$ cat src/rtl/xcorr_pkg.sv
// xcorr_pkg: shared state type, SRAM layout and width
// helpers for the cross-correlation sequencer.
package xcorr_pkg;

  typedef enum logic [2:0] {
    IDLE,
    LOAD_G,
    CALC,
    CMP,
    DONE
  } state_t;

  // f occupies the bottom of the SRAM, g sits right above it
  localparam int F_BASE = 0;

  function automatic int g_base(input int f_len);
    return F_BASE + f_len;
  endfunction

  function automatic int accw(input int dw, input int g_len);
    return 2 * dw + $clog2(g_len);
  endfunction

  function automatic int lw(input int f_len, input int g_len);
    int p;
    p = f_len - g_len;
    return (p > 1) ? $clog2(p) : 1;
  endfunction

endpackage

$ cat src/rtl/xcorr_sched_if.sv
// xcorr_sched_if: single-port SRAM read channel between
// the sequencer (master) and the sample memory (slave).
interface xcorr_sched_if #(
  parameter int DW = 8,
  parameter int AW = 11
);
  logic                 sram_en;
  logic [AW-1:0]        sram_addr;
  logic signed [DW-1:0] sram_rdata;

  modport master (
    output sram_en,
    output sram_addr,
    input  sram_rdata
  );

  modport slave (
    input  sram_en,
    input  sram_addr,
    output sram_rdata
  );
endinterface

$ cat src/rtl/xcorr_sched_mac.sv
// xcorr_mac: signed DW x DW multiply feeding a
// sign-extended ACCW accumulator with clear and enable.
module xcorr_mac #(
  parameter int DW   = 8,
  parameter int ACCW = 22
) (
  input  logic                   clk,
  input  logic                   reset_n,
  input  logic                   clr,
  input  logic                   en,
  input  logic signed [DW-1:0]   a,
  input  logic signed [DW-1:0]   b,
  output logic signed [ACCW-1:0] acc
);

  logic signed [2*DW-1:0] prod;

  assign prod = a * b;

  always_ff @(posedge clk) begin
    if (!reset_n || clr) begin
      acc <= '0;
    end else if (en) begin
      acc <= acc + ACCW'(prod);
    end
  end

endmodule

$ cat src/rtl/xcorr_sched.sv
// xcorr_sched: loads g, sweeps a MAC window over every
// lag of f, and tracks the maximum correlation and its lag.
module xcorr_sched
  import xcorr_pkg::*;
#(
  parameter int F_LEN = 1024,
  parameter int G_LEN = 64,
  parameter int DW    = 8,
  parameter int AW    = 11
) (
  input  logic                clk,
  input  logic                reset_n,
  input  logic                start,
  output logic                busy,
  output logic                done,
  xcorr_sched_if.master       sram,
  output logic signed [accw(DW, G_LEN)-1:0] max_value,
  output logic [lw(F_LEN, G_LEN)-1:0]       max_loc
);

  localparam int P    = F_LEN - G_LEN;
  localparam int ACCW = accw(DW, G_LEN);
  localparam int LW   = lw(F_LEN, G_LEN);
  localparam int JW   = (G_LEN > 1) ? $clog2(G_LEN) : 1;

  localparam logic [AW-1:0] G_ADDR = AW'(g_base(F_LEN));
  localparam logic [AW-1:0] F_ADDR = AW'(F_BASE);
  localparam logic [JW-1:0] J_LAST = JW'(G_LEN - 1);
  localparam logic [LW-1:0] K_LAST = LW'(P - 1);

  state_t state, state_n;

  logic          en, en_n;
  logic [AW-1:0] addr, addr_n;
  logic [JW-1:0] j, j_n;
  logic [JW-1:0] cj;
  logic [LW-1:0] k, k_n;
  logic          vld;
  logic          last_data;
  logic          take;
  logic          mac_clr;
  logic          mac_en;

  logic signed [DW-1:0]   g_reg [G_LEN];
  logic signed [ACCW-1:0] acc;

  // vld/cj describe the sample arriving this cycle
  assign last_data = vld && (cj == J_LAST);

  always_comb begin
    state_n = state;
    en_n    = 1'b0;
    addr_n  = addr;
    j_n     = j;
    k_n     = k;
    take    = 1'b0;

    if (en && (j != J_LAST)) begin
      en_n   = 1'b1;
      j_n    = j + 1'b1;
      addr_n = addr + 1'b1;
    end

    unique case (state)
      IDLE, DONE: begin
        if (start) begin
          state_n = LOAD_G;
          en_n    = 1'b1;
          addr_n  = G_ADDR;
          j_n     = '0;
          k_n     = '0;
        end
      end
      LOAD_G: begin
        if (last_data) begin
          state_n = CALC;
          en_n    = 1'b1;
          addr_n  = F_ADDR;
          j_n     = '0;
        end
      end
      CALC: begin
        if (last_data) begin
          state_n = CMP;
        end
      end
      CMP: begin
        take = (k == '0) || (acc > max_value);
        if (k == K_LAST) begin
          state_n = DONE;
        end else begin
          state_n = CALC;
          k_n     = k + 1'b1;
          en_n    = 1'b1;
          addr_n  = F_ADDR + AW'(k) + 1'b1;
          j_n     = '0;
        end
      end
      default: begin
        state_n = IDLE;
      end
    endcase
  end

  always_ff @(posedge clk) begin
    if (!reset_n) begin
      state     <= IDLE;
      en        <= 1'b0;
      addr      <= '0;
      j         <= '0;
      k         <= '0;
      vld       <= 1'b0;
      cj        <= '0;
      max_value <= '0;
      max_loc   <= '0;
    end else begin
      state <= state_n;
      en    <= en_n;
      addr  <= addr_n;
      j     <= j_n;
      k     <= k_n;
      vld   <= en;
      cj    <= j;
      if (take) begin
        max_value <= acc;
        max_loc   <= k;
      end
    end
  end

  always_ff @(posedge clk) begin
    if (vld && (state == LOAD_G)) begin
      g_reg[cj] <= sram.sram_rdata;
    end
  end

  // acc is held through CMP and cleared outside CALC
  assign mac_clr = (state != CALC);
  assign mac_en  = vld && (state == CALC);

  xcorr_mac #(
    .DW  (DW),
    .ACCW(ACCW)
  ) u_mac (
    .clk    (clk),
    .reset_n(reset_n),
    .clr    (mac_clr),
    .en     (mac_en),
    .a      (sram.sram_rdata),
    .b      (g_reg[cj]),
    .acc    (acc)
  );

  assign busy = (state == LOAD_G) || (state == CALC) ||
                (state == CMP);
  assign done = (state == DONE);

  assign sram.sram_en   = en;
  assign sram.sram_addr = addr;

endmodule

$ cat src/flat_wrapper.sv
// flat-port wrapper written by rule: the top's interface ports become plain ports
module xcorr_sched_flat import xcorr_pkg::*;
#(
  parameter int F_LEN = 1024,
  parameter int G_LEN = 64,
  parameter int DW    = 8,
  parameter int AW    = 11
)
  (clk, reset_n, start, busy, done, max_value, max_loc, sram_sram_en, sram_sram_addr, sram_sram_rdata);
  xcorr_sched_if #(.DW(DW), .AW(AW)) sram_i ();
  input  logic clk;
  input  logic reset_n;
  input  logic start;
  output logic busy;
  output logic done;
  output logic signed [accw(DW, G_LEN)-1:0] max_value;
  output logic [lw(F_LEN, G_LEN)-1:0] max_loc;
  output wire logic [$bits(sram_i.sram_en)-1:0] sram_sram_en;
  output wire logic [$bits(sram_i.sram_addr)-1:0] sram_sram_addr;
  input wire logic [$bits(sram_i.sram_rdata)-1:0] sram_sram_rdata;
  assign sram_sram_en = sram_i.sram_en;
  assign sram_sram_addr = sram_i.sram_addr;
  assign sram_i.sram_rdata = sram_sram_rdata;
  xcorr_sched #(.F_LEN(F_LEN), .G_LEN(G_LEN), .DW(DW), .AW(AW)) u_core (.clk(clk), .reset_n(reset_n), .start(start), .busy(busy), .done(done), .sram(sram_i), .max_value(max_value), .max_loc(max_loc));
endmodule
$ cat config.mk
export PLATFORM = asap7
export DESIGN_NAME = xcorr_sched_flat
export DESIGN_NICKNAME = d
export VERILOG_FILES = /design/src/rtl/xcorr_pkg.sv /design/src/rtl/xcorr_sched_if.sv /design/src/rtl/xcorr_sched_mac.sv /design/src/rtl/xcorr_sched.sv /design/src/flat_wrapper.sv
export SDC_FILE = /design/constraint.sdc
export NUM_CORES = 1
export LEC_CHECK = 0
export BUFFER_PORTS_ARGS = -buffer_cell BUFx2_ASAP7_75t_R
export CAP_MARGIN = 10
export CORE_ASPECT_RATIO = 1.1
export CORE_MARGIN = 2
export CORE_UTILIZATION = 50
export CORNER = TC
export DETAILED_ROUTE_END_ITERATION = 8
export PLACE_DENSITY = 0.68
export SYNTH_ARGS = -nofsm -noshare
export SYNTH_HDL_FRONTEND = slang
export SYNTH_SLANG_ARGS = --single-unit
export TNS_END_PERCENT = 1
$ cat constraint.sdc
# times in ps, capacitances in fF
create_clock -name clk -period 3510 [get_ports clk]
set_input_delay 702 -clock clk [delete_from_list [all_inputs] [get_ports clk]]
set_output_delay 702 -clock clk [all_outputs]
set_load 2 [all_outputs]
; Yosys cells after proc, flatten, opt, wreduce, memory -nomap -nowiden
; Memories as Yosys holds them, arrays and structs flattened. A register that Yosys moved wholly into a read port is not among the register bits.
; Cells that the tools add are included.
[word_totals]
reg_bits = 92
ramBits = 512
input_bits = 11
output_inout_bits = 46
n_memories = 1
[mem_list]
columns = memory, depth, width, rd, rd_ports_with_merged_regs, wr, line_no
row1 = u_core.g_reg, 64, 8, 1, 1, 1, xcorr_sched.sv:44  ; logic signed [DW-1:0] g_reg [G_LEN];
[op_classes]
addsub = 5
n_mul = 1
order_cmp = 1
eq_ne = 12
n_mux = 27
n_reduce_logical = 15
[ops]
columns = cell, count
row1 = two-way mux 11 bit, 4
row2 = one-hot mux 11 bit (3 select lines), 1
row3 = two-way mux 6 bit, 5
row4 = adder 22 x 16 -> 22 bit, 1
row5 = greater-than comparator 22 bit, 1
row6 = two-way mux 10 bit, 2
row7 = one-hot mux 10 bit (2 select lines), 1
row8 = one-hot mux 6 bit (3 select lines), 1
row9 = multiplier 8 x 8 -> 16 bit, 1
row10 = two-way mux 3 bit, 4
row11 = one-hot mux 3 bit (4 select lines), 1
row12 = "adder 10 x 1 -> 11 bit, second input constant", 1
row13 = "adder 11 x 1 -> 11 bit, second input constant", 1
row14 = "adder 10 x 1 -> 10 bit, second input constant", 1
row15 = "equality test 10 bit, second input constant", 1
row16 = logical NOT 10 bit, 1
row17 = two-way mux 1 bit, 7
row18 = "adder 6 x 1 -> 6 bit, second input constant", 1
row19 = "equality test 3 x 2 -> 1 bit, second input constant", 2
row20 = "equality test 6 bit, second input constant", 1
row21 = "inequality test 6 bit, second input constant", 1
row22 = AND reduction 3 bit, 2
row23 = logical AND 1 bit, 4
row24 = logical OR 1 bit, 4
row25 = 10 further kinds, 12

; Logic depth before layout (Yosys ltp)
; Gate-level depths: netlist of the first run.
[logic_depth]
ltp_word = 5
mapped_depth = 38
ltp_nobuf = 33

; By module
; Synthesis of the first run repeated with hierarchy kept, for this count alone.
[unflattened]
hier_cells = 3368
area_unflattened_um2 = 447.810
[modules_own_cells]
columns = module, n_inst, cells_each, area_each_um2
row1 = xcorr_sched, 1, 2720, 372.154
row2 = xcorr_mac, 1, 648, 75.656

; Worst setup path before layout of the first run
; Ideal clock, no wire load.
[synth_path]
path_type = input-to-reg
start = in sram_sram_rdata[4]
end = reg u_core.u_mac.acc[20]
setup_ps = 6.8
arrival_time_ps = 1554.8
setup_slack_ps = 1948.5
path_stages = 25
n_path_buf = 2
path_cell_list = BUFx2 BUFx2 NAND2x1 FAx1 FAx1 NOR2x1 FAx1 XNOR2x2 FAx1 INVx1 FAx1 INVx1 FAx1 OR3x1 OA21x2 OAI22x1 AO21x1 AO32x1 NOR2x1 MAJx2 INVx1 AO32x1 AO221x1 AO21x1 OA211x2
[synth_between]
elab_chain_cells = 2
[synth_rtl]
columns = item, line_no
row1 = "start, declared", flat_wrapper.sv:20  ; input wire logic [$bits(sram_i.sram_rdata)-1:0] sram_sram_rdata;
row2 = multiplier 8 x 8 -> 16 bit, xcorr_sched_mac.sv:18  ; assign prod = a * b;
row3 = adder 22 x 16 -> 22 bit, xcorr_sched_mac.sv:24  ; acc <= acc + ACCW'(prod);
row4 = "end signal, assigned", xcorr_sched_mac.sv:24
row5 = "end, declared", xcorr_sched_mac.sv:13  ; output logic signed [ACCW-1:0] acc
; Every way passes these cells.
; A chain may end at the register's enable or synchronous reset.

; Worst setup path in the final report of the first run
; Ends and elaborated chain as after synthesis.

==> out/results.ini, run 1 <==
[outcome]
status = finished, final reports clean

[cells_and_area]
finalNonFillerCells = 3616
drive_gt1_share_pct = 21.86
largest_reg_flops = 512
nNetsFinal = 3381
syn_to_final_growth_pct = 0.8643
diodes = 0

[yosys]
ys_types = 47
syn-instance-count = 3499
yosys_warnings = 1
syn_nets = 3576
synth_comb_area_leader = compound AO/OA/AOI/OAI gates
avgSynthCellArea_um2 = 0.1302
synthFlopType = DFFHQNx1
synth_top_area_share_pct = 38.67
yosysSeqAreaShare_pct = 38.67
synth_xor_area_share_pct = 3.943
yosysTopAreaCell = DFFHQNx1
synthTopCellsByArea = DFFHQNx1, AO21x1, NOR2x1
ys_ff_latch = 604
synth_compound_area_share_pct = 25.17
synth_fa_ha_area_share_pct = 3.649
synth_area_um2 = 455.5
synth-simple-area-share_pct = 21.30
async_flop_share_pct = 0

[route]
drt_first_pass_iters = 4
via_per_inst = 8.449
routed-via-count = 30550
routedLengthm2_mm = 3.896
wire_per_inst_um = 2.918
wl_m4_mm = 1.121
wl_mm = 10.55
drt.antenna.violating_nets = 0
drc_errors = 0
drt_first_iter_violations = 660
wl_m3_mm = 5.357

[pwr]
p_sw_uw = 195.0
power_frac_comb_pct = 41.2
power.leakage_nw = 451.6
p_sw_share_pct = 32.62
intPower_uw = 402.5
ir_drop_v = 0.0007575
power_density_nw_per_um2 = 1301
seqPwrFrac_pct = 34.7
clockPowerShare_pct = 24.1

[clock_network]
cts_hold_buf = 0
post-cts-setup-buffer-count = 0
cts_root_buf = BUFx8
cts_buffer_depth = 3
clk_latency_ps = 97
cts_buffers = 34
cts_tree = built
cts-resized-gates = 0
h-tree-depth = 2
clock_sinks = 604
clk_pin_slew_worst_paths_ps = 16

[placed_design]
place_congestion = 0.5953
portBuffers = 56
dp_cells = 3559
hpwl_mm = 6.819

[floorplanning]
die_width_um = 32.78
fp-row-count = 116
core_um2 = 898.1
die_h_um = 35.66
die_area_um2 = 1169
initial_core_util_pct = 50.72
io_pins = 57

[sta]
relSlewSlack_pct = 5.433
finalHoldViolCount = 0
min_period_ps = 1648
finalMaxSlewViolations = 0
fin_tns_setup_ps = 0
finClkSkew_ps = 11.12
setup_viol = 0
worst_pin_slew_ps = 302.6
fin_crit_sh_pct = 46.94
fmax_mhz = 606.9
rsz0062_at_grt = false

[worst_hold_path]
hp-class = flip-flop to flip-flop
hold_depth = 1

[grt]
grt_util_m2_pct = 24.10
grt_pass1_wl_mm = 15.82
use_m3_pct = 22.66
grt_pass1_vias = 27450
overflow = 0
m4_usage_pct = 2.691
grt-busiest-layer = M2
grt_use_total_pct = 10.53
grt_max_degree = 77

[critical_path]
end_kind = flip-flop
r2r_slack_ps = 2019
cp_slowest_stage_delay_ps = 128
crit_arrival_ps = 1732
cpMaxStageDelayCell = FAx1
cp-start-kind = primary input
critPathKind = primary input to flip-flop
reg2reg_depth = 32
path_common_cell = FAx1
worstPathRequired_ps = 3594
crit_fanout = 43

[run]
drv_cap = 0

==> Yosys cell counts, drive strengths merged (21+ instances only) <==
cell type	n
AND2	183
AND3	99
AND4	23
AO21	655
AO221	28
AO32	21
BUF	311
DFFHQN	604
FA	66
INV	212
MAJ	24
NAND2	108
NOR2	561
OA21	64
OA211	67
OA22	73
OAI22	105
OR2	30
OR3	43
OR4	29
XNOR2	83
XOR2	29
==> critical path, delay by kind of cell <==
kind | cells | cell delay [ps]
AOI/OAI and AO/OA | 8 | 240
adders and majority gates | 7 | 416
buffers and inverters | 5 | 170
xor gates and xnor gates | 1 | 57
and+or+nand+nor | 4 | 127
==> stage by stage <==
step | hold slack (ps) | area [µm²] | power, mW | util, % | worst slack, ps
global route | 61.10 | 459.4 | 0.6136 | 51.16 | 1829
detailed placement | 59.65 | 446.5 | 0.4579 | 49.72 | 1779
floorplan | 55.40 | 455.5 | 0.4411 | - | 1948
CTS | 59.63 | 459.4 | 0.5980 | 51.16 | 1872
finish | 58.76 | 459.4 | 0.5980 | 51.16 | 1862
global placement | 57.96 | 446.5 | 0.4573 | 49.72 | 1792
==> cells in the final DEF, fill, tap and decap left out, types with 3 or more instances in the layout <==
cell / n
AO21x1: 655
DFFHQNx1: 602
NOR2x1: 560
INVx1: 210
AND2x2: 182
NAND2x1: 106
OAI22x1: 105
AND3x1: 98
XNOR2x2: 83
OA22x2: 73
OA211x2: 67
FAx1: 66
OA21x2: 64
BUFx2: 64
OR3x1: 40
OR2x2: 30
BUFx16f: 30
OR4x1: 29
XOR2x2: 29
AO221x1: 28
MAJx2: 24
AND4x1: 23
BUFx3: 22
AO32x1: 21
OAI21x1: 18
AOI21x1: 12
BUFx4f: 10
OA222x2: 8
AO22x1: 7
AO31x2: 5
BUFx8: 5
OA33x2: 4
OA31x2: 4
AOI221x1: 4
OR3x2: 3
AO33x2: 3
NAND3x1: 3
AOI211x1: 3
==> kinds of logic (layout without fill, tap and decap cells) <==
kind of cell             count (synthesis)  in the layout
adder cells (fa/ha/maj)                 90             90
XOR/XNOR                               112            112
flip-flops                             604            604
AND/OR/NAND/NOR                       1087           1087
AO/OA/AOI/OAI                         1083           1083
buffers and inverters                  523            349
==> power groups by stage <==
stage | Clock [mW] | Combinational, mW | Sequential (mW)
2_1_floorplan | 0 | 0.227 | 0.214
3_3_place_gp | 0 | 0.243 | 0.215
3_5_place_dp | 0 | 0.243 | 0.215
4_1_cts | 0.145 | 0.245 | 0.208
5_1_grt | 0.150 | 0.256 | 0.207
6_report | 0.144 | 0.246 | 0.207
==> path summary, 6_finish.rpt <==
kind                                         start                   end
worst max-delay path            sram_sram_rdata[4]  u_core.u_mac.acc[20]
worst min-delay path                   u_core.j[3]          u_core.cj[3]
worst max register to register        u_core.cj[1]  u_core.u_mac.acc[20]
worst min register to register         u_core.j[3]          u_core.cj[3]
==> per-layer routing <==
metal  part of all wire (%)  up-vias
M1                        -    11260
M2                       37    17310
M3                       51     1849
M4                       11      140
M5                      1.7        0
M6                        0        0
M7                        0        -
==> final cells by class <==
type                    count  area, µm²
fillers                  4229      438.6
well taps                 291      8.486
repair buffers             80      6.299
inverters                 212      9.317
clock inverters             2     0.2624
multi-input cells        2372      246.3
clock buffers              55      12.66
flip-flops and latches    604      176.2
(Power assumes the default switching activity.)
==> inputs of run 2 (changes only) <==
--- a/config.mk
+++ b/config.mk
@@ -12,7 +12,7 @@
 export CORE_UTILIZATION = 50
 export CORNER = TC
 export DETAILED_ROUTE_END_ITERATION = 8
-export PLACE_DENSITY = 0.68
+export PLACE_DENSITY = 0.71
 export SYNTH_ARGS = -nofsm -noshare
 export SYNTH_HDL_FRONTEND = slang
 export SYNTH_SLANG_ARGS = --single-unit
==> constraint.sdc (replaced) <==
# times in ps, capacitances in fF
create_clock -name clk -period 1420 [get_ports clk]
set_input_delay 284 -clock clk [delete_from_list [all_inputs] [get_ports clk]]
set_output_delay 284 -clock clk [all_outputs]
set_load 2 [all_outputs]
==> run 2 against run 1 <==
Compared with the run above:
- final cell count grew 0.22%
- utilization grew 0.18 points
- count of clock-buffer cells in the layout shrank 6
- final area grew 0.35%
- wire length shrank 3.0%
- sequential share of layout area shrank 0.13 points
- via count shrank 1.2%
==> out/results.ini, run 2 (synthesis gave the netlist of run 1 again) <==
[outcome]
status = finished, final reports clean

[sta]
rsz0062_at_grt = false
fin_tns_setup_ps = 0  ; unchanged
relSlewSlack_pct = 30.95  ; +26 points
fmax_mhz = 745.9
finClkSkew_ps = 10.69  ; -0.4300 ps
hold_slack_ps = 58.80  ; +0.04010 ps
fin_crit_sh_pct = 94.41
setup_viol = 0  ; unchanged
finalHoldViolCount = 0  ; unchanged
finalMaxSlewViolations = 0  ; unchanged
worst_pin_slew_ps = 220.9  ; -81.67 ps
min_period_ps = 1341

[cells_and_area]
final_util_pct = 51.34  ; +0.18 points
nNetsFinal = 3387  ; +0.18%
multi_input_area_um2 = 246.3  ; unchanged
drive_gt1_share_pct = 22.05  ; +0.19 points
largest_reg_flops = 512  ; unchanged
finalNonFillerCells = 3624  ; +0.22%
syn_to_final_growth_pct = 1.220
most-common-layout-cells = AO21x1, DFFHQNx1, NOR2x1, INVx1, AND2x2
final_common_cell = AO21x1
seqCellArea_um2 = 176.2  ; unchanged
diodes = 0  ; unchanged
fillers = 4550  ; +7.6%

[route]
routed-via-count = 30180  ; -1.2%
drc_errors = 0  ; unchanged
wl_mm = 10.24  ; -3.0%
drt_first_iter_violations = 703  ; +6.5%
via_per_inst = 8.329  ; -1.4%
routed.top_layer = M6
wire_per_inst_um = 2.825  ; -3.2%
drt.antenna.violating_nets = 0  ; unchanged
wl_m3_mm = 5.002  ; -6.6%
wl_m4_mm = 1.091  ; -2.7%
drt_first_pass_iters = 4  ; unchanged
routedLengthm2_mm = 3.962  ; +1.7%

[critical_path]
crit_arrival_ps = 1425  ; -306 ps
cp_slowest_stage_delay_ps = 109  ; -19 ps
cpMaxStageDelayCell = DFFHQNx3
worstPathRequired_ps = 1505  ; -2089 ps
crit_fanout = 52  ; +21%
path_common_cell = FAx1
end_kind = flip-flop
critPathKind = flip-flop to flip-flop
cp-start-kind = flip-flop

[clock_network]
cts-resized-gates = 0  ; unchanged
cts_buffers = 34  ; unchanged
clk_pin_slew_worst_paths_ps = 18  ; +2 ps
cts_hold_buf = 0  ; unchanged
clk_latency_ps = 98  ; about the same
cts_buffer_depth = 3  ; unchanged
h-tree-depth = 2  ; unchanged
cts_root_buf = BUFx8
clock_sinks = 604  ; unchanged
post-cts-setup-buffer-count = 0  ; unchanged
cts_tree = built

[floorplanning]
die_h_um = 35.66  ; unchanged
core_um2 = 898.1  ; unchanged
initial_core_util_pct = 50.72  ; unchanged
die_width_um = 32.78  ; unchanged
io_pins = 57  ; unchanged
die_area_um2 = 1169  ; unchanged
fp-row-count = 116  ; unchanged

[pwr]
power_density_nw_per_um2 = 3228  ; +150%
ir_drop_v = 0.002008  ; +170%
power.leakage_nw = 454.0  ; +0.53%
p_total_mw = 1.488  ; +150%

[placed_design]
hpwl_mm = 6.822  ; about the same
portBuffers = 56  ; unchanged
dp_cells = 3565  ; +0.17%
place_congestion = 0.5966  ; +0.22%

[grt]
grt_use_total_pct = 10.16  ; -0.37 points
grt_max_degree = 65  ; -16%
grt_pass1_vias = 26350  ; -4.0%
overflow = 0  ; unchanged
grt_pass1_wl_mm = 15.30  ; -3.3%

[run]
drv_cap = 0  ; unchanged

[worst_hold_path]
hp-class = flip-flop to flip-flop

run 2: where the power goes:
group	leakage [nW]	total, mW	internal [mW]	switching [mW]
Clock	20.7	0.370	0.189	0.181
Sequential	132	0.512	0.509	0.00315
Combinational	301	0.606	0.304	0.302
Total	454	1.49	1.00	0.486
run 2: layer usage:
metal	up-vias	track usage (%)
M1	11270	-
M2	16930	24.54
M3	1822	20.90
M4	159	2.472
M5	2	1.301
M6	0	0
M7	-	0
run 2: worst paths after layout:
| check | cells after the start | slack, ps | to | startpoint |
|---|---|---|---|---|
| max reg2reg | 31 | 79 | u_core.u_mac.acc[20] | u_core.cj[0] |
| min reg2reg | 1 | 59 | u_core.cj[3] | u_core.j[3] |
| min | 1 | 59 | u_core.cj[3] | u_core.j[3] |
| max | 31 | 79 | u_core.u_mac.acc[20] | u_core.cj[0] |
run 2: final cells by class:
| cell class | instances | share of cell area [%] |
|---|---|---|
| clock buffer | 49 | 2.732 |
| tap | 291 | 1.840 |
| clock inverter | 10 | 0.3067 |
| timing repair buffer | 86 | 1.480 |
| sequential | 604 | 38.21 |
| multi-input combinational | 2372 | 53.41 |
| inverter | 212 | 2.021 |
run 2: critical path: cells and delay by family, from the launching register on:
kind	cells	cell delay, ps
compound gates	11	401
buf+inv	5	132
fa+ha+maj	7	351
simple gates	6	209
flops	1	109
xor+xnor	2	99
run 2: metrics by stage:
step                worst slack (ps)  instance area, µm²
global route                   39.08               461.1
detailed placement             99.83               447.1
floorplan                      218.7               455.5
finish                         79.40               461.1
CTS                            88.76               461.1
global placement               105.4               447.1
